### src/rtl/dmem_arbiter.sv
`default_nettype none
// ----------------------------------------------------------------------------
// dmem_arbiter: host-priority arbiter for the single-port data memory.
// Revision: 1.0
// ----------------------------------------------------------------------------
module dmem_arbiter #(
    parameter int ADDR_W         = 8,
    parameter int DATA_W         = 32,
    parameter int HOST_BURST_MAX = 4
) (
    input  logic              clk,
    input  logic              rst,
    input  logic              core_req,
    input  logic              core_we,
    input  logic [ADDR_W-1:0] core_addr,
    input  logic [DATA_W-1:0] core_wdata,
    output logic [DATA_W-1:0] core_rdata,
    output logic              core_stall,
    input  logic              host_req,
    input  logic              host_we,
    input  logic [ADDR_W-1:0] host_addr,
    input  logic [DATA_W-1:0] host_wdata,
    output logic              host_gnt,
    output logic              host_rvalid,
    output logic [DATA_W-1:0] host_rdata,
    output logic [ADDR_W-1:0] mem_addr,
    output logic [DATA_W-1:0] mem_wdata,
    output logic              mem_wren,
    output logic              mem_rden,
    input  logic [DATA_W-1:0] mem_q,
    output logic [3:0]        streak
);

    localparam logic [3:0] c_burst_max = 4'(HOST_BURST_MAX);

    logic [3:0] r_streak;
    logic       w_core_wins;
    logic       w_host_wins;

    // Core only wins a contended cycle once the host has used up its burst.
    assign w_core_wins = core_req & (~host_req | (r_streak == c_burst_max));
    assign w_host_wins = host_req & ~w_core_wins;

    assign core_stall = core_req & ~w_core_wins;
    assign host_gnt   = w_host_wins;
    assign core_rdata = (w_core_wins & ~core_we) ? mem_q : '0;
    assign streak     = r_streak;

    always_comb begin
        mem_addr  = '0;
        mem_wdata = '0;
        mem_wren  = 1'b0;
        mem_rden  = 1'b0;
        if (w_core_wins) begin
            mem_addr  = core_addr;
            mem_wdata = core_wdata;
            mem_wren  = core_we;
            mem_rden  = ~core_we;
        end else if (w_host_wins) begin
            mem_addr  = host_addr;
            mem_wdata = host_wdata;
            mem_wren  = host_we;
            mem_rden  = ~host_we;
        end
    end

    always_ff @(posedge clk or posedge rst) begin
        if (rst) begin
            r_streak <= 4'd0;
        end else if (w_host_wins & core_req) begin
            if (r_streak != c_burst_max) begin
                r_streak <= r_streak + 4'd1;
            end
        end else begin
            r_streak <= 4'd0;
        end
    end

    // Memory answers within the grant cycle, so the host read is captured here.
    always_ff @(posedge clk or posedge rst) begin
        if (rst) begin
            host_rvalid <= 1'b0;
            host_rdata  <= '0;
        end else begin
            host_rvalid <= w_host_wins & ~host_we;
            if (w_host_wins & ~host_we) begin
                host_rdata <= mem_q;
            end
        end
    end

endmodule
`default_nettype wire

### config.mk
export PLATFORM = asap7
export DESIGN_NAME = dmem_arbiter
export DESIGN_NICKNAME = d
export VERILOG_FILES = /design/src/rtl/dmem_arbiter.sv
export SDC_FILE = /design/constraint.sdc
export NUM_CORES = 1
export LEC_CHECK = 0
export ABC_CLOCK_PERIOD_IN_PS = 260
export BUFFER_PORTS_ARGS = -buffer_cell BUFx2_ASAP7_75t_R
export CORE_MARGIN = 1.2
export CORE_UTILIZATION = 40
export CORNER = TC
export CTS_BUF_LIST = BUFx8_ASAP7_75t_R
export DETAILED_ROUTE_END_ITERATION = 8
export PLACE_DENSITY = 0.82
export SLEW_MARGIN = 40
export SYNTH_ARGS = -nofsm -noshare
export SYNTH_HDL_FRONTEND = slang
export SYNTH_SLANG_ARGS = --single-unit
### constraint.sdc
# times in ps, capacitances in fF
create_clock -name clk -period 260 [get_ports clk]
set_input_delay 13 -clock clk [delete_from_list [all_inputs] [get_ports clk]]
set_output_delay 13 -clock clk [all_outputs]
set_load 2 [all_outputs]
Word-level counts from Yosys, hierarchy flattened. Cells that the tools add are included.

Bits in registers: 37. Latch bits: 0. RAM bits: 0. Memory bits (read-only): 0. Input bits: 118. Output and inout port bits: 113. Memories: 0.

Add/subtract/negate cells: 1. $mul: 0. Div/mod/pow operators: 0. Magnitude comparators: 0. Equal/unequal tests: 3. Shift-type cells: 0. Mux-type cells: 11. Bitwise operators: 11. Reduce and logical (&&, ||, !) cells: 0.

Operators by type and width (number): 32-bit two-way mux (3); 8-bit two-way mux (2); 4-bit two-way mux (2); 1-bit bitwise AND (6); 4-bit by 1-bit adder with 4-bit output, second input constant (1); 4-bit by 3-bit equality test with 1-bit output, second input constant (1); 1-bit two-way mux (4); 4-bit by 3-bit inequality test with 1-bit output, second input constant (1); 1-bit inverter (4); 2-bit by 1-bit inequality test with 1-bit output, second input constant (1); 1-bit bitwise OR (1).

Logic depth before layout (Yosys ltp). Gate-level depths: netlist of the first run.

Depth after elaboration: 7. Mapped depth: 7. Mapped depth without buffers: 4.

Worst setup path after synthesis of the first run. Ideal clock, no wire load.

Kind: register to output. From: register r_streak[0], in the netlist streak[0]. To: output port mem_wdata[0]. Arrival time: 242.5 ps. Data required time: 247.0 ps. Path slack: 4.5 ps. Cell stages (with the launch flop): 7. Buffers on the path: 2. Cell sequence: DFFASRHQNx1 -> INVx2 -> OR5x1 -> BUFx6f -> AND2x4 -> BUFx6f -> AO32x1.

Longest elaborated chain between the ends: 7.

Ends and longest elaborated chain: start: declaration (line 36) `logic [3:0] r_streak;`; start signal: assignment (line 72) `r_streak <= r_streak + 4'd1;`; 4-bit by 3-bit equality test with 1-bit output * (line 41) `assign w_core_wins = core_req & (~host_req | (r_streak == c_burst_max));`; 1-bit bitwise OR * (line 41); 1-bit bitwise AND * (line 41); 1-bit inverter (line 42) `assign w_host_wins = host_req & ~w_core_wins;`; 1-bit bitwise AND (line 42); 32-bit two-way mux (line 59) `end else if (w_host_wins) begin`; 32-bit two-way mux * (line 54) `if (w_core_wins) begin`; end: declaration (line 27) `output logic [DATA_W-1:0] mem_wdata,`.

Mark *: on every way between the ends. The rest lies on a longest branch, timed or not.

Final worst setup path of the first run.
From: register r_streak[1], in the netlist streak[1]. To: output port core_rdata[8].

Longest elaborated chain between the ends: 5.

Ends and longest elaborated chain: 4-bit by 3-bit equality test with 1-bit output (line 41); 1-bit bitwise OR (line 41); 1-bit bitwise AND (line 41); 1-bit bitwise AND (line 46) `assign core_rdata = (w_core_wins & ~core_we) ? mem_q : '0;`; 32-bit two-way mux (line 46); end: declaration (line 17) `output logic [DATA_W-1:0] core_rdata,`.

Every way passes these cells.

==> results of run 1 <==
[path summary, 6_finish.rpt]
path	slack, ps	endpoint	depth (start not counted)	from
min reg2reg	82	host_rdata[26]$_DFFE_PP0P_	3	host_rdata[26]$_DFFE_PP0P_
max reg2reg	-2	host_rdata[16]$_DFFE_PP0P_	6	streak[1]$_DFF_PP0_
max	-39	core_rdata[8]	7	streak[1]$_DFF_PP0_
min in group clk	7	host_rdata[4]$_DFFE_PP0P_	3	mem_q[4]
max in group asynchronous	226	host_rdata[20]$_DFFE_PP0P_	3	rst
min	3	host_rdata[8]$_DFFE_PP0P_	3	rst
[power breakdown]
group,switching (mW),internal (mW)
combinational,0.104,0.130
sequential,0.00611,0.165
clock,0.0570,0.0680
[metrics by stage]
stage	utilization, %	power [mW]	setup slack [ps]
after detailed placement	65.36	0.3729	1.148
final	78.16	0.5307	-38.83
after CTS	71.15	0.5134	-41.32
after global routing	78.16	0.5476	-46.34
after floorplan	-	0.2904	4.523
after global placement	65.36	0.3704	5.821
[registers in the layout, indices dropped and copies added, names as in the netlist]
signal,count
streak,4
host_rvalid,1
host_rdata,32
[kinds of logic after synthesis]
family | after synthesis | share of synthesized area (%)
flip-flops | 37 | 41.23
other | 1 | 0.1286
buffers and inverters | 69 | 12.86
AND/OR/NAND/NOR | 44 | 11.74
AO/OA/AOI/OAI | 108 | 33.09
XOR/XNOR | 2 | 0.9430
[area by class of cell]
| class | count | area share, % |
|---|---|---|
| sequential | 37 | 22.07 |
| tie | 37 | 2.546 |
| clock buffer | 5 | 1.376 |
| clock inverter | 3 | 0.2524 |
| multi-input combinational | 155 | 28.03 |
| tap | 66 | 3.028 |
| inverter | 43 | 3.051 |
| timing repair buffer | 286 | 39.64 |
[cell usage in the layout, fill, tap and decap left out, types with 2 or more instances in the layout]
master,netlist,final
BUFx8_ASAP7_75t_R,0,5
AO32x1_ASAP7_75t_R,41,41
DFFASRHQNx1_ASAP7_75t_R,37,37
BUFx3_ASAP7_75t_R,0,53
AND2x6_ASAP7_75t_R,0,2
AND2x2_ASAP7_75t_R,35,3
BUFx6f_ASAP7_75t_R,5,42
OA21x2_ASAP7_75t_R,32,32
AND3x1_ASAP7_75t_R,4,3
BUFx2_ASAP7_75t_R,20,188
AO21x1_ASAP7_75t_R,34,34
AND2x4_ASAP7_75t_R,1,32
TIEHIx1_ASAP7_75t_R,1,37
BUFx12f_ASAP7_75t_R,1,2
INVx1_ASAP7_75t_R,40,40
INVx2_ASAP7_75t_R,3,6
[routing by layer]
metal	vias up	wire length [µm]
M7	-	0
M6	0	0
M5	0	76
M4	96	251
M3	450	649
M2	2036	410
M1	1483	-
[worst register-to-register path, stage by stage (launching register included)]
cell                     delay [ps]
DFFASRHQNx1_ASAP7_75t_R          66
INVx2_ASAP7_75t_R                14
OR5x1_ASAP7_75t_R                60
BUFx3_ASAP7_75t_R                29
NAND2x2_ASAP7_75t_R              24
BUFx6f_ASAP7_75t_R               28
OA21x2_ASAP7_75t_R               24
[timing repair]
item / CTS / global route
endpoints found under the setup margin: 92 / 108
gates resized for setup: 47 / 129
setup buffers: 3 / 4
hold buffers: 33 / 0
gates cloned: 4 / 3
pin swaps: 4 / 9
endpoints found under the hold margin: 34 / 0
==> run summary, run 1 <==
The run finished, with violations left. The checks that failed: setup timing. The tree is rooted in a BUFx8_ASAP7_75t_R. The storage element area came out at 14.03 µm². The share of the synthesized area in the top cell type is 41.23%. For the worst setup path, the data required time is 247 ps.

The biggest area contributor in the post-synthesis netlist is DFFASRHQNx1_ASAP7_75t_R. The final critical-path share of the clock period is 114.9%. The post-route worst setup slack is -38.83 ps. The register clock-pin slew on the reported worst setup and hold paths came out at 15 ps. The core outline area came out at 81.31 µm². The clock latency of the later-clocked register in the worst-skew pair is 47 ps. The worst setup path is captured at an output port.

The final worst clock skew is 2.021 ps. 0 antenna diodes ended up in the layout. The most instantiated flip-flop cell in the synthesis netlist is DFFASRHQNx1_ASAP7_75t_R.

The most numerous cell type found on the critical path is BUFx6f_ASAP7_75t_R. The leftover overflow at the end of global routing is 0. The number of rows created at floorplan came out at 33.

The layer with the highest usage after global routing is M3. The die outline area came out at 135.0 µm². The count of endpoints failing setup in the final report is 90.

The clock tree from TritonCTS is built. The area growth from synthesis to layout came out at 86.84%. The final hold slack came out at 3.378 ps. The largest net degree at the start of global routing came out at 44. The delay of the slowest cell on the worst path came out at 68 ps. The number of cells after detailed placement is 578. For this run, the number of Yosys warnings is 1. The actual transition at the worst max-transition pin came out at 113.7 ps.

The sum of net half-perimeters after detailed placement is 1009 µm. The sum of negative setup slack is -2260 ps. Wires add up to 1388 µm.

Using the TritonRoute via totals, the vias-per-cell ratio works out to 6.432. The total I/O pin count is 231. After routing the design area is 63.55 µm². The relative slew slack came out at 64.48%. The overall die height came out at 11.62 µm. In this run the remaining antenna-violating nets after routing total 0. Along the worst path, the maximum fanout reaches 6. Setup repair after global routing could not meet its margin everywhere.

The M2 demand-to-capacity share in global routing is 20.98%. The number of global-route vias before repair is 3,900. The routed length per instance came out at 2.196 µm.

The post-detailed-route DRC marker count came out at 0. In the global route stage, M3 resource usage came out at 21.96%. The global placement routability congestion came out at 0.6010. The H-tree was split into 2 levels. The maximum clock frequency is 3346 MHz.

The multi-input logic area is 17.82 µm². The number of hold-slack violations in the final timing report came out at 0. The cell count after synthesis came out at 261. The number of clock sinks is 37. The critical-path cell with the highest stage delay is DFFASRHQNx1_ASAP7_75t_R. VDD sags by at most 3.626 mV.

The initial cell density of the core came out at 41.83%. The area of the mapped netlist came out at 34.02 µm². The critical path is of the register to output port type. In the post-synthesis netlist, the biggest area contributors are DFFASRHQNx1_ASAP7_75t_R (41%), AO32x1_ASAP7_75t_R (14%), OA21x2_ASAP7_75t_R (9.6%), AND2x2_ASAP7_75t_R (9.0%), AO21x1_ASAP7_75t_R (8.7%). The number of slew-limit violations in the final report came out at 0. The cell family contributing the most delay on the critical path is simple AND/OR/NAND/NOR gates. Of the cells placed in the final design, the portion with a size suffix greater than 1 is 65.72%. The analysis attributes to cell leakage a power of 62.90 nW. The finished layout holds 632 standard cells, fillers aside. The mean cell area of the mapped netlist came out at 0.1303 µm².

The final net count came out at 683. The worst hold path belongs to the class input pin to async pin. The post-synthesis sequential area ratio is 41.23%. The CTS buffer count is 5.

In the global route stage, overall resource usage came out at 11.35%. The total cell area at the placement stage came out at 53.14 µm². By count the netlist is led by AO32x1_ASAP7_75t_R (41), INVx1_ASAP7_75t_R (40), DFFASRHQNx1_ASAP7_75t_R (37), AND2x2_ASAP7_75t_R (35), AO21x1_ASAP7_75t_R (34). The data arrival at the endpoint of the critical path came out at 286 ps.

The number of maximum-capacitance violations is 0. The longest clock path from root to sink contains 2 buffers. Counting flops and latches in the post-synthesis netlist gives 37. Global routing consumed, on the M4 layer, 8.561% of the routing resources.

The final critical-path required period is 298.8 ps. The async set or reset register ratio after synthesis is 100.0%. The critical path contains buffers and inverters numbering 3 combined.

The count of distinct cell types in the synthesized netlist is 20. The most numerous cell in the Yosys netlist is AO32x1_ASAP7_75t_R. The number of violations reported at the end of detailed-routing iteration 0 is 138.

The first detailed-routing pass took 4 iterations. The via count of the routed design came out at 4,065. The global-route wire length before repair came out at 1973 µm.

The fill cell instance count of the final layout is 369. STA classifies the critical path startpoint as a register. The ratio of total power to cell area is 8351 nW/µm². Traced cell by cell, the critical path runs through AND2x2 -> AO31x2 -> AND3x4 -> BUFx3 -> BUFx6f -> AND2x4 -> BUFx6f. The port buffer count is 230. The horizontal extent of the die is 11.62 µm.
No activity file was read; power rests on OpenSTA's default activity.
==> inputs of run 2 (changes only) <==
--- a/config.mk
+++ b/config.mk
@@ -13,6 +13,7 @@
 export CTS_BUF_LIST = BUFx8_ASAP7_75t_R
 export DETAILED_ROUTE_END_ITERATION = 8
 export PLACE_DENSITY = 0.82
+export RECOVER_POWER = 50
 export SLEW_MARGIN = 40
 export SYNTH_ARGS = -nofsm -noshare
 export SYNTH_HDL_FRONTEND = slang
==> run summary, run 2 (same netlist as run 1, synthesis figures left out) <==
The most common library cell in the layout ignoring fill and taps is BUFx2_ASAP7_75t_R. The M2 demand-to-capacity share in global routing is 20.98%. Cells with a size suffix above 1 make up 65.72% of the layout. Sequential cells burn 32.4% of the power.

The internal power came out at 0.3635 mW. The net load switching power came out at 0.1667 mW. The flow ran to the end, but the final reports show violations. The congestion estimate from routability-driven global placement came to 0.6010. The number of flip-flops in the largest register is 32. STA classifies the critical path startpoint as a register. The static leakage power is 62.87 nW.

The M3 usage came out at 21.96%. The number of hold-slack violations in the final timing report came out at 0. Global routing used 8.561% of the available M4 tracks.

The critical path class is register to output port. The port buffer count is 230. The horizontal extent of the die came out at 11.62 µm. Summing all multi-input logic gate instances after layout gives 17.82 µm². The total I/O pin count came out at 231.

The final critical-path required period is 299.2 ps. The fill cell instance count of the final layout is 370. The post-route worst setup slack is -39.17 ps. The type of destination of the critical path is an output port.

The clock latency of the later-clocked register in the worst-skew pair is 47 ps. The final cell count without fillers came out at 632. The critical path ends at core_rdata[8]. The library cells used most frequently in the layout, excluding fill and tap cells, are BUFx2_ASAP7_75t_R (189), BUFx3_ASAP7_75t_R (52), BUFx6f_ASAP7_75t_R (42). The tree is rooted in a BUFx8_ASAP7_75t_R. The number of clock sinks came out at 37.

The worst hold path belongs to the class input pin to register. The worst slack at placement came out at 1.148 ps. The final worst clock skew is 2.043 ps.

The overall routing resource usage came out at 11.35%. The checks that failed: setup timing. The number of slew-limit violations in the final report is 0. The sum of negative setup slack came out at -2279 ps.

The maximum fanout along the worst path is 6. The count of nets left with antenna violations once routing finished came out at 0. host_rdata holds more flip-flops than any other register. For this block, the via count after detailed routing is 4,066.

Summed over all nets, the half-perimeter wirelength after detailed placement is 1009 µm. The required time reported for the critical path endpoint is 247 ps. Relative to the synthesized area, the layout overhead comes to 86.80%. The launching point of the worst reg2reg path is streak[1]$_DFF_PP0_. The first routing iteration left 170 violations. The largest net degree at the start of global routing came out at 44.

The final hold slack came out at 7.465 ps. The post-detailed-route DRC marker count came out at 0. Setup violations remaining at the end of the flow were counted as 93. The number of rows created at floorplan came out at 33. Net switching is 31.44% of the power.

Setup repair after global routing could not meet its margin everywhere. Data arrives at the worst endpoint at 286 ps. The total cell area at the placement stage is 53.14 µm². The initial utilization of the core area, before any placement, comes to 41.83%. In this run the critical register-to-register path is captured at host_rdata[16]$_DFFE_PP0P_.

The relative slew slack is 49.79%. Based on the critical path, the design can be clocked at up to 3343 MHz. Measured in cells, the most critical reg-to-reg path has a length of 6. Summing all flip-flop and latch instances after layout gives 14.03 µm².

M3 is the most crowded layer. Across all register-to-register paths, the minimum setup slack is -2 ps. The actual transition at the worst max-transition pin came out at 160.7 ps. The number of detailed-route iterations in the first pass is 4. The antenna diode instance count is 0. Power spread over the standard cell area amounts to 8346 nW/µm². The buffer levels on the longest clock path is 2. The number of maximum-capacitance violations came out at 0. The design draws 0.5303 mW. The number of global-route vias before repair is 3,900. The start point of the critical path is streak[1]$_DFF_PP0_. TritonCTS built the clock tree.

The overall die height is 11.62 µm. The final net count is 683. The final wirelength came out at 1392 µm.

The leftover overflow at the end of global routing is 0. The level count of the clock H-tree came out at 2. The number of cells after detailed placement came out at 578. The clock network fraction of design power is 23.5%.

The CTS buffer count came out at 5. The global-route wire length before repair came out at 1973 µm. Across the VDD grid, the largest voltage drop is 3.607 mV. Combinational cells account for 44.2% of the total power. The post-route standard cell area excluding fillers is 63.54 µm². The die outline area is 135.0 µm². The post-route core utilization came out at 78.14%. The detail-routed via count per cell came out at 6.434. The core region is 81.31 µm². The routed length per instance is 2.203 µm. The register clock-pin slew on the reported worst setup and hold paths came out at 15 ps. The final critical-path share of the clock period came out at 115.1%.
## run 2: cell count changes in the layout (fill, tap and decap cells not counted)
cell,before,now
BUFx2_ASAP7_75t_R,188,189
BUFx3_ASAP7_75t_R,53,52
## run 2: layout make-up
class	count	share of cell area, %
timing repair buffer	286	39.63
multi-input combinational	155	28.04
sequential	37	22.07
inverter	43	3.052
tap	66	3.029
tie	37	2.547
clock buffer	5	1.377
clock inverter	3	0.2524
## run 2: worst min path at each step
stage                   start                    endpoint  depth (start not counted)
finish               mem_q[4]   host_rdata[4]$_DFFE_PP0P_                          3
CTS                       rst   host_rdata[8]$_DFFE_PP0P_                          3
global placement     host_req         streak[3]$_DFF_PP0_                          2
floorplan            host_req         streak[1]$_DFF_PP0_                          1
global route        mem_q[19]  host_rdata[19]$_DFFE_PP0P_                          3
detailed placement   host_req         streak[3]$_DFF_PP0_                          2
## run 2: power groups by stage
| stage | sequential (mW) | clock (mW) | combinational (mW) |
|---|---|---|---|
| floorplan | 0.174 | 0 | 0.116 |
| global placement | 0.174 | 0 | 0.196 |
| detailed placement | 0.175 | 0 | 0.198 |
| CTS | 0.172 | 0.126 | 0.216 |
| global route | 0.172 | 0.132 | 0.244 |
| finish | 0.172 | 0.124 | 0.234 |
## run 2: per-layer routing
metal | up-vias | wire [µm]
M3 | 469 | 651
M6 | 0 | 0
M4 | 92 | 257
M2 | 2022 | 406
M5 | 0 | 76
M1 | 1483 | -
M7 | - | 0
## run 2: repair_timing
item | in CTS | in global routing
hold endpoints to repair | 34 | 0
resized for setup | 47 | 129
pin swaps | 4 | 9
gates cloned | 4 | 3
setup buffers | 3 | 4
hold buffers | 33 | 0
endpoints found under the setup margin | 92 | 108
## run 2: critical path, cell delays in order, from the launching register on
cell and delay, ps:
DFFASRHQNx1_ASAP7_75t_R 68, AND2x2_ASAP7_75t_R 30, AO31x2_ASAP7_75t_R 24, AND3x4_ASAP7_75t_R 38, BUFx3_ASAP7_75t_R 24, BUFx6f_ASAP7_75t_R 18
AND2x4_ASAP7_75t_R 19, BUFx6f_ASAP7_75t_R 16
